===== src/rtl/serial_subtractor_pkg.sv =====
// Shared types and sizing helpers for the bit-serial subtractor.
package serial_subtractor_pkg;

    localparam int DEFAULT_WIDTH = 4;

    typedef enum logic [1:0] {
        IDLE  = 2'd0,
        SHIFT = 2'd1,
        DONE  = 2'd2
    } state_t;

    // Bit counter width; WIDTH is at least 2, so this is never zero.
    function automatic int cnt_width(input int width);
        return $clog2(width);
    endfunction

endpackage


===== src/rtl/full_subtractor.sv =====
// One-bit combinational full subtractor: d = a - b - bin, bout = borrow out.
module full_subtractor (
    input  logic a,
    input  logic b,
    input  logic bin,
    output logic d,
    output logic bout
);

    assign d    = a ^ b ^ bin;
    assign bout = (~a & b) | (~(a ^ b) & bin);

endmodule


===== src/rtl/serial_subtractor.sv =====
// Bit-serial WIDTH-bit subtractor, LSB first, with valid/ready start and done handshakes.
// Optional signed overflow output Ovf is enabled by defining SERIAL_SUBTRACTOR_OVF_EN.
module serial_subtractor
    import serial_subtractor_pkg::*;
#(
    parameter int WIDTH = DEFAULT_WIDTH
) (
    input  logic             CLK,
    input  logic             RST_N,
    input  logic [WIDTH-1:0] IN1,
    input  logic [WIDTH-1:0] IN2,
    input  logic             Bin,
    input  logic             start_valid,
    output logic             start_ready,
    output logic [WIDTH-1:0] Diff,
    output logic             Borrow,
    output logic             done_valid,
    input  logic             done_ready
`ifdef SERIAL_SUBTRACTOR_OVF_EN
    ,
    output logic             Ovf
`endif
);

    localparam int            CW   = cnt_width(WIDTH);
    localparam logic [CW-1:0] LAST = CW'(WIDTH - 1);

    state_t           state;
    logic [WIDTH-1:0] a_sr;
    logic [WIDTH-1:0] b_sr;
    logic             br;
    logic [CW-1:0]    cnt;
    logic             d;
    logic             bout;
`ifdef SERIAL_SUBTRACTOR_OVF_EN
    logic             msb1;
    logic             msb2;
`endif

    full_subtractor u_fs (
        .a    (a_sr[0]),
        .b    (b_sr[0]),
        .bin  (br),
        .d    (d),
        .bout (bout)
    );

    assign start_ready = (state == IDLE);

    // The minuend register doubles as the result register: each difference bit
    // enters at the MSB as the consumed operand bit leaves at the LSB.
    always_ff @(posedge CLK or negedge RST_N) begin
        if (!RST_N) begin
            state      <= IDLE;
            a_sr       <= '0;
            b_sr       <= '0;
            br         <= 1'b0;
            cnt        <= '0;
            Diff       <= '0;
            Borrow     <= 1'b0;
            done_valid <= 1'b0;
`ifdef SERIAL_SUBTRACTOR_OVF_EN
            msb1       <= 1'b0;
            msb2       <= 1'b0;
            Ovf        <= 1'b0;
`endif
        end else begin
            // NOTE: non-blocking assignments so every register sees pre-edge values of the others.
            case (state)
                IDLE: begin
                    if (start_valid) begin
                        a_sr  <= IN1;
                        b_sr  <= IN2;
                        br    <= Bin;
                        cnt   <= '0;
                        state <= SHIFT;
`ifdef SERIAL_SUBTRACTOR_OVF_EN
                        msb1  <= IN1[WIDTH-1];
                        msb2  <= IN2[WIDTH-1];
`endif
                    end
                end
                SHIFT: begin
                    a_sr <= {d, a_sr[WIDTH-1:1]};
                    b_sr <= b_sr >> 1;
                    br   <= bout;
                    cnt  <= cnt + CW'(1);
                    if (cnt == LAST) begin
                        Diff       <= {d, a_sr[WIDTH-1:1]};
                        Borrow     <= bout;
                        done_valid <= 1'b1;
                        state      <= DONE;
`ifdef SERIAL_SUBTRACTOR_OVF_EN
                        Ovf        <= (msb1 ^ msb2) & (msb1 ^ d);
`endif
                    end
                end
                DONE: begin
                    if (done_ready) begin
                        done_valid <= 1'b0;
                        state      <= IDLE;
                    end
                end
                default: state <= IDLE;
            endcase
        end
    end

endmodule


===== config.mk =====
export PLATFORM = asap7
export DESIGN_NAME = serial_subtractor
export DESIGN_NICKNAME = d
export VERILOG_FILES = /design/src/rtl/serial_subtractor_pkg.sv /design/src/rtl/full_subtractor.sv /design/src/rtl/serial_subtractor.sv
export SDC_FILE = /design/constraint.sdc
export NUM_CORES = 1
export LEC_CHECK = 0
export BUFFER_PORTS_ARGS = -buffer_cell BUFx2_ASAP7_75t_R
export CAP_MARGIN = 20
export CORE_MARGIN = 1.5
export CORE_UTILIZATION = 40
export CORNER = BC
export DETAILED_ROUTE_END_ITERATION = 10
export MAX_ROUTING_LAYER = M5
export REMOVE_ABC_BUFFERS = 1
export SYNTH_ARGS = -nofsm -noshare
export SYNTH_HDL_FRONTEND = slang
export SYNTH_SLANG_ARGS = --single-unit

===== constraint.sdc =====
# times in ps, capacitances in fF
create_clock -name CLK -period 250 [get_ports CLK]
set_input_delay 50 -clock CLK [delete_from_list [all_inputs] [get_ports CLK]]
set_output_delay 50 -clock CLK [all_outputs]
set_load 10 [all_outputs]

# Yosys cells after proc, flatten, opt, wreduce, memory -nomap -nowiden
# Index checks and enable logic that the tools add are counted.
[word_totals]
reg_bits = 19
input_bits = 13
out_inout_bits = 7
[op_classes]
add_sub_neg = 1
eq_ne = 6
n_mux = 15
n_bitwise = 7
n_reduce_logical = 7
[op_table]
columns = ["operator", "n"]
rows = [
  ["$pmux W4 S2", 2],
  ["$mux W2", 4],
  ["$mux W4", 2],
  ["$ne A2 B2 Y1 const B", 3],
  ["$pmux W2 S3", 1],
  ["$reduce_and A3 Y1", 2],
  ["$eq A2 B2 Y1 const B", 2],
  ["$pmux W1 S2", 2],
  ["$pmux W2 S2", 1],
  ["$reduce_and A2 Y1", 2],
  ["$reduce_bool A2 Y1", 2],
  ["$mux W1", 3],
  ["$add A2 B1 Y2 const B", 1],
  ["$and A1 B1 Y1", 2],
  ["$eq A2 B1 Y1 const B", 1],
  ["$logic_not A2 Y1", 1],
  ["$not A1 Y1", 2],
  ["$xor A1 B1 Y1", 2],
  ["$or A1 B1 Y1", 1],
]

# Longest topological paths before layout
# Gate-level depths: netlist of run 1.
[depth]
depth_word = 5
ltp_mapped = 5

# Hierarchy
# Synthesis of run 1 repeated with hierarchy kept, for this count alone.
[hier_totals]
cells_unflattened = 105
hier_area_um2 = 15.338
[by_module_without_submodules]
columns = ["mod", "instances", "cells_per_inst", "area_per_inst_um2", "seq_area_each_um2"]
rows = [
  ["serial_subtractor", 1, 102, 14.988, 7.203],
  ["full_subtractor", 1, 3, 0.350, 0.000],
]

# Worst setup path after synthesis of run 1
# No wires, ideal clock.
[synth_path]
kind = "register -> register"
start = "register b_sr[0]"
end = "register Diff[3]"
setup_time_ps = 14.7
t_arrival_ps = 123.6
t_required_ps = 235.3
path_slack_ps = 111.7
stages_incl_launch_ff = 5
period_less_slack_ps = 138.3
cell_sequence = "DFFASRHQNx1 INVx1 FAx1 AND3x1 AO21x2"
[synth_via]
elab_chain_cells = 2
[synth_rtl]
columns = ["element", "line_no", "rtl"]
rows = [
  ["from (decl)", "serial_subtractor.sv:30", "logic [WIDTH-1:0] b_sr;"],
  ["from (signal assigned)", "serial_subtractor.sv:85", "b_sr <= b_sr >> 1;"],
  ["$xor A1 B1 Y1 (2 in a row)", "full_subtractor.sv:10", "assign d = a ^ b ^ bin;"],
  ["named net d", "serial_subtractor.sv:33", "logic d;"],
  ["to (signal assigned)", "serial_subtractor.sv:89", "Diff <= {d, a_sr[WIDTH-1:1]};"],
  ["to (decl)", "serial_subtractor.sv:15", "output logic [WIDTH-1:0] Diff,"],
]
# The timed path passes the listed nets, and every way through them passes these cells.
# A chain may end at the register's enable or synchronous reset.

# Worst setup path after layout of run 1
[layout_path]
start = "register state[0]"
end = "output port start_ready"
[layout_via]
elab_chain_cells = 1
[layout_rtl]
columns = ["element", "line_no", "rtl"]
rows = [
  ["from (decl)", "serial_subtractor.sv:28", "state_t state;"],
  ["from (signal assigned)", "serial_subtractor.sv:54", "state <= IDLE;"],
  ["from (signal assigned)", "serial_subtractor.sv:76", "state <= SHIFT;"],
  ["from (signal assigned)", "serial_subtractor.sv:92", "state <= DONE;"],
  ["$logic_not A2 Y1", "serial_subtractor.sv:48", "assign start_ready = (state == IDLE);"],
  ["to (decl)", "serial_subtractor.sv:14", "output logic start_ready,"],
]
# Every way passes these cells.

==> results.json, run 1 <==
{
  "dieWidth_um": 8.98,
  "portBuffers": 19,
  "crit_slowest_cell": "DFFASRHQNx1",
  "synth_top_area_share_pct": 50.3,
  "drt_iter0_drc": 33,
  "maxSlewViolCount": 0,
  "clock_sinks": 19,
  "synth_seq_cells": 19,
  "gp_congestion": 0.516,
  "synth_area_per_cell_um2": 0.159,
  "postRouteAntennaNets": 0,
  "period_minus_slack_ps": 201,
  "instances_no_fill": 170,
  "hold_path_class": "input pin to asynchronous set/reset pin",
  "initial_core_util_pct": 42.5,
  "grt_pass1_vias": 905,
  "cts_setup_buffers": 0,
  "fp-row-count": 21,
  "path_class": "flop to primary output",
  "diodes": 0,
  "routed_wl_um": 244,
  "ys.flop_type": "DFFASRHQNx1",
  "final_hold_viol_count": 0,
  "grt_max_degree": 20,
  "utilization_pct": 52.2,
  "clk_path_buf_depth": 2,
  "cp.required_ps": 200,
  "overflow": 0,
  "yosys-top-cells-count": "19 x DFFASRHQNx1, 19 x INVx1, 13 x AND3x1",
  "routed-via-count": 908,
  "syn_to_final_growth_pct": 22.7,
  "die_area_um2": 80.7,
  "ys_warn_count": 1,
  "maxCapViolCount": 0,
  "worst_slew_pin_slew_ps": 70.9,
  "synth.distinct_cells": 25,
  "max_stage_delay_ps": 42,
  "cts_made_buffers": 3,
  "worst_setup_path_start_kind": "flop",
  "path_cells": "BUFx3 > AND2x4 > BUFx2",
  "yosys-top-cells-area": "DFFASRHQNx1 50%, AOI221x1 10%, AND3x1 7.9%",
  "dpl_worst_slack_ps": 89.3,
  "core-area_um2": 33.7,
  "wl_per_cell_um": 1.44,
  "p_leak_nw": 6.90,
  "tns_ps": 0,
  "dp_cells": 166,
  "fin_crit_sh_pct": 80.3,
  "slew_headroom_pct": 77.8,
  "drc": 0,
  "nets": 143,
  "endpoint_kind": "primary output",
  "worstRegToRegCells": 4,
  "worstReg2RegStart": "b_sr[0]$_DFFE_PN0P_",
  "critPathArrivalTime_ps": 151,
  "cts_hold_buf": 0,
  "drive_gt1_share_pct": 25.8,
  "async_reset_ff_share_pct": 100,
  "ioPinCount": 20,
  "fin_skew_ps": 2.58,
  "viasPerCell": 5.34,
  "critPathMaxFanout": 9,
  "max_freq_mhz": 4980,
  "status": "complete, no violations",
  "syn_inst": 90,
  "setup_violations": 0,
  "crit_start": "state[0]$_DFFE_PN0P_",
  "clockRootBuffer": "BUFx2",
  "syn_area_um2": 14.3,
  "timing.final.ws_setup_ps": 49.3,
  "h-tree-depth": 1,
  "grtUsageTotal_pct": 5.20,
  "dieHeight_um": 8.98,
  "cts_tree": "built",
  "p_per_area_nw_per_um2": 37400,
  "yosysSeqAreaShare_pct": 50.3,
  "ir_worst_vdd_v": 0.00695,
  "hpwl_um": 192,
  "clk_latency_ps": 34,
  "ctsResizeCount": 0,
  "synth_top_area_cell": "DFFASRHQNx1",
  "drtPass1Iterations": 2,
  "timing.rr.end": "Diff[3]$_DFFE_PN0P_",
  "clkSlewWorstSetupHoldPaths_ps": 24,
  "rsz0062_at_grt": "no",
  "grt_pass1_wl_um": 406,
  "reg2reg_slack_ps": 99
}
==> worst max-delay path, delay by kind of cell (launching register included) <==
family / cells / cell delay, ps
buffers and inverters: 2 / 51
flip-flops: 1 / 42
AND/OR/NAND/NOR: 1 / 22
==> flip-flops by register name, summed over array words and instances, names as in the netlist <==
name        count
Diff            4
a_sr            4
b_sr            4
cnt             2
state           2
Borrow          1
br              1
done_valid      1
==> worst max path at each step <==
stage,end,slack [ps],cells past startpoint
5_1_grt,start_ready,45,3
3_3_place_gp,start_ready,90,3
3_5_place_dp,start_ready,89,3
2_1_floorplan,Diff[2]$_DFFE_PN0P_,91,3
4_1_cts,start_ready,49,3
6_report,start_ready,49,3
==> routing by layer <==
layer  global-route usage, %  vias to the layer above  wire, um
M5                      1.89                        0        15
M7                         -                        -         0
M3                      7.49                       40       116
M1                         -                      354         -
M4                      1.51                       17        17
M2                      8.65                      497        95
M6                         -                        0         0
==> cell families after synthesis <==
logic type      synth area share, %
compound gates                 21.5
other cells                   0.305
buf+inv                        10.8
fa+ha+maj                      1.43
simple gates                   15.7
flops                          50.3
==> per-stage QoR <==
stage / hold WS [ps] / area [um^2] / power [mW]
finish: 19.5 / 17.6 / 0.657
global route: 19.8 / 17.6 / 0.682
CTS: 20.0 / 17.6 / 0.663
detailed placement: 39.6 / 17.3 / 0.608
global placement: 39.3 / 17.3 / 0.604
floorplan: 33.1 / 14.5 / 0.543
==> cell usage in the layout, fill, tap and decap left out <==
master / instances
FAx1: 1
INVx1: 19
AOI221x1: 7
NAND2x2: 1
BUFx2: 23
NOR3x2: 1
DFFASRHQNx1: 19
AND2x2: 1
OA21x2: 1
AND2x4: 1
NOR2x1: 3
AO22x1: 1
TIEHIx1: 19
OR3x1: 1
NAND2x1: 1
INVx5: 1
AOI21x1: 4
AND3x1: 13
AO32x1: 2
AO21x2: 1
BUFx3: 2
OA22x2: 1
AO21x1: 4
OAI21x1: 1
==> cell type report <==
class	instances	area (um^2)
timing repair buffer	21	1.56
tap	42	1.22
tie	19	0.831
clock buffer	4	0.292
inverter	20	0.933
fill	190	16.1
multi-input combinational	45	5.53
sequential	19	7.20
==> power by group <==
part | total, mW | switching, mW | internal (mW)
sequential | 0.250 | 0.0499 | 0.201
clock | 0.0575 | 0.0361 | 0.0214
combinational | 0.349 | 0.220 | 0.129
No activity file was read; power rests on OpenSTA's default activity.
==> run 2: changes to the inputs <==
- clock period: 250 -> 210 ps (I/O delays scaled with it)
==> run 2 against run 1 <==
Compared with the run above:
- combinational power is 19% higher
- critical path depth stayed put
- final area is 0.91% higher
- first-iteration DRC count is 39% higher
- worst setup slack worse by 33 ps
- critical path type unchanged
==> results.json, run 2 (synthesis results as in run 1) <==
{
  "status": "complete, no violations",
  "grt_max_degree": 20,
  "worst_setup_path_start_kind": "flop",
  "critPathArrivalTime_ps": 151,
  "tns_ps": 0,
  "cts_tree": "built",
  "grt_pass1_vias": 934,
  "reg_top3": "Diff: 4 flops, a_sr: 4 flops, b_sr: 4 flops",
  "clkSlewWorstSetupHoldPaths_ps": 24,
  "grt_pass1_wl_um": 413,
  "cts_setup_buffers": 0,
  "cp.required_ps": 168,
  "rsz0062_at_grt": "no",
  "hpwl_um": 193,
  "ir_worst_vdd_v": 0.00738,
  "p_leak_nw": 7.08,
  "clk_path_buf_depth": 2,
  "clock_sinks": 19,
  "ioPinCount": 20,
  "cts_hold_buf": 0,
  "dieHeight_um": 8.98,
  "clk_latency_ps": 34,
  "pwr-share-clk_pct": 11.7,
  "slew_headroom_pct": 76.9,
  "cts_made_buffers": 3,
  "endpoint_kind": "primary output",
  "grtUsageTotal_pct": 5.32,
  "clockRootBuffer": "BUFx2",
  "h-tree-depth": 1,
  "portBuffers": 19,
  "drt_iter0_drc": 46,
  "nets": 143,
  "path_class": "flop to primary output",
  "crit_slowest_cell": "DFFASRHQNx1",
  "p_comb_share_pct": 51.5,
  "dieWidth_um": 8.98,
  "postRouteAntennaNets": 0,
  "power.internal_mw": 0.444,
  "die_area_um2": 80.7,
  "critPathMaxFanout": 9,
  "syn_to_final_growth_pct": 23.8,
  "ctsResizeCount": 0,
  "power_mw": 0.809,
  "maxCapViolCount": 0,
  "drc": 0,
  "core-area_um2": 33.7,
  "routed_wl_um": 241,
  "p_sw_share_pct": 45.1,
  "setup_violations": 0,
  "pwr-share-seq_pct": 36.9,
  "drive_gt1_share_pct": 25.8,
  "period_minus_slack_ps": 193,
  "max_stage_delay_ps": 42,
  "path_cells": "BUFx3 > AND2x4 > BUFx2",
  "final_common_cell": "BUFx2",
  "max_freq_mhz": 5170,
  "fin_crit_sh_pct": 92.1,
  "fin_skew_ps": 2.52,
  "layout_common_cells": "22 x BUFx2, 19 x DFFASRHQNx1, 19 x TIEHIx1, 19 x INVx1, 13 x AND3x1",
  "routed-via-count": 928,
  "final_hold_viol_count": 0,
  "gp_congestion": 0.512,
  "diodes": 0,
  "initial_core_util_pct": 42.5,
  "power.switching_mw": 0.365,
  "viasPerCell": 5.46,
  "worst_slew_pin_slew_ps": 74.0,
  "overflow": 0,
  "wl_per_cell_um": 1.42,
  "drtPass1Iterations": 3,
  "p_per_area_nw_per_um2": 45700,
  "hold_path_class": "input pin to asynchronous set/reset pin",
  "fp-row-count": 21,
  "maxSlewViolCount": 0
}
## run 2: worst max-delay path: cells and delay by family, from the launching register on
kind	cells	cell delay (ps)
flip-flops	1	42
AND/OR/NAND/NOR	1	22
buffers and inverters	2	51
## run 2: area by class of cell
| class | instances | area, um^2 |
|---|---|---|
| multi-input combinational | 45 | 5.53 |
| inverter | 20 | 0.933 |
| tie | 19 | 0.831 |
| tap | 42 | 1.22 |
| fill | 182 | 16.0 |
| clock buffer | 4 | 0.452 |
| sequential | 19 | 7.20 |
| timing repair buffer | 21 | 1.56 |
## run 2: power groups by stage
stage,sequential [mW],clock (mW),combinational (mW)
6_report,0.298,0.0944,0.417
5_1_grt,0.303,0.0998,0.438
4_1_cts,0.299,0.0960,0.421
3_5_place_dp,0.304,0,0.420
3_3_place_gp,0.303,0,0.417
2_1_floorplan,0.319,0,0.327
## run 2: through the flow
step	std cells	worst slack, ps	hold WS, ps	utilization (%)	area [um^2]
after detailed placement	166	56.8	39.6	51.3	17.3
final	170	16.6	12.4	52.6	17.7
after global routing	170	11.8	12.1	52.6	17.7
after floorplan	103	51.1	25.1	-	14.5
after CTS	170	15.6	12.4	52.6	17.7
after global placement	166	57.4	39.3	51.3	17.3
## run 2: final timing paths
check,start,endpoint,slack [ps],cells after the start
setup / recovery,state[0]$_DFFE_PN0P_,start_ready,17,3
hold / removal,RST_N,Diff[3]$_DFFE_PN0P_,12,1
setup reg to reg,state[0]$_DFFE_PN0P_,a_sr[3]$_DFFE_PN0P_,57,4
hold reg to reg,Diff[1]$_DFFE_PN0P_,Diff[1]$_DFFE_PN0P_,40,1
max in group asynchronous,RST_N,b_sr[0]$_DFFE_PN0P_,184,1
min in group CLK,IN2[3],b_sr[3]$_DFFE_PN0P_,21,2
## run 2: routing by layer
layer | share of wire [%] | routed length, um | global-route usage (%) | vias to the layer above
M1 | - | - | - | 354
M2 | 38 | 91 | 8.42 | 517
M3 | 46 | 112 | 7.81 | 42
M4 | 7.5 | 18 | 1.46 | 15
M5 | 7.5 | 18 | 2.32 | 0
M6 | 0 | 0 | - | 0
M7 | 0 | 0 | - | -
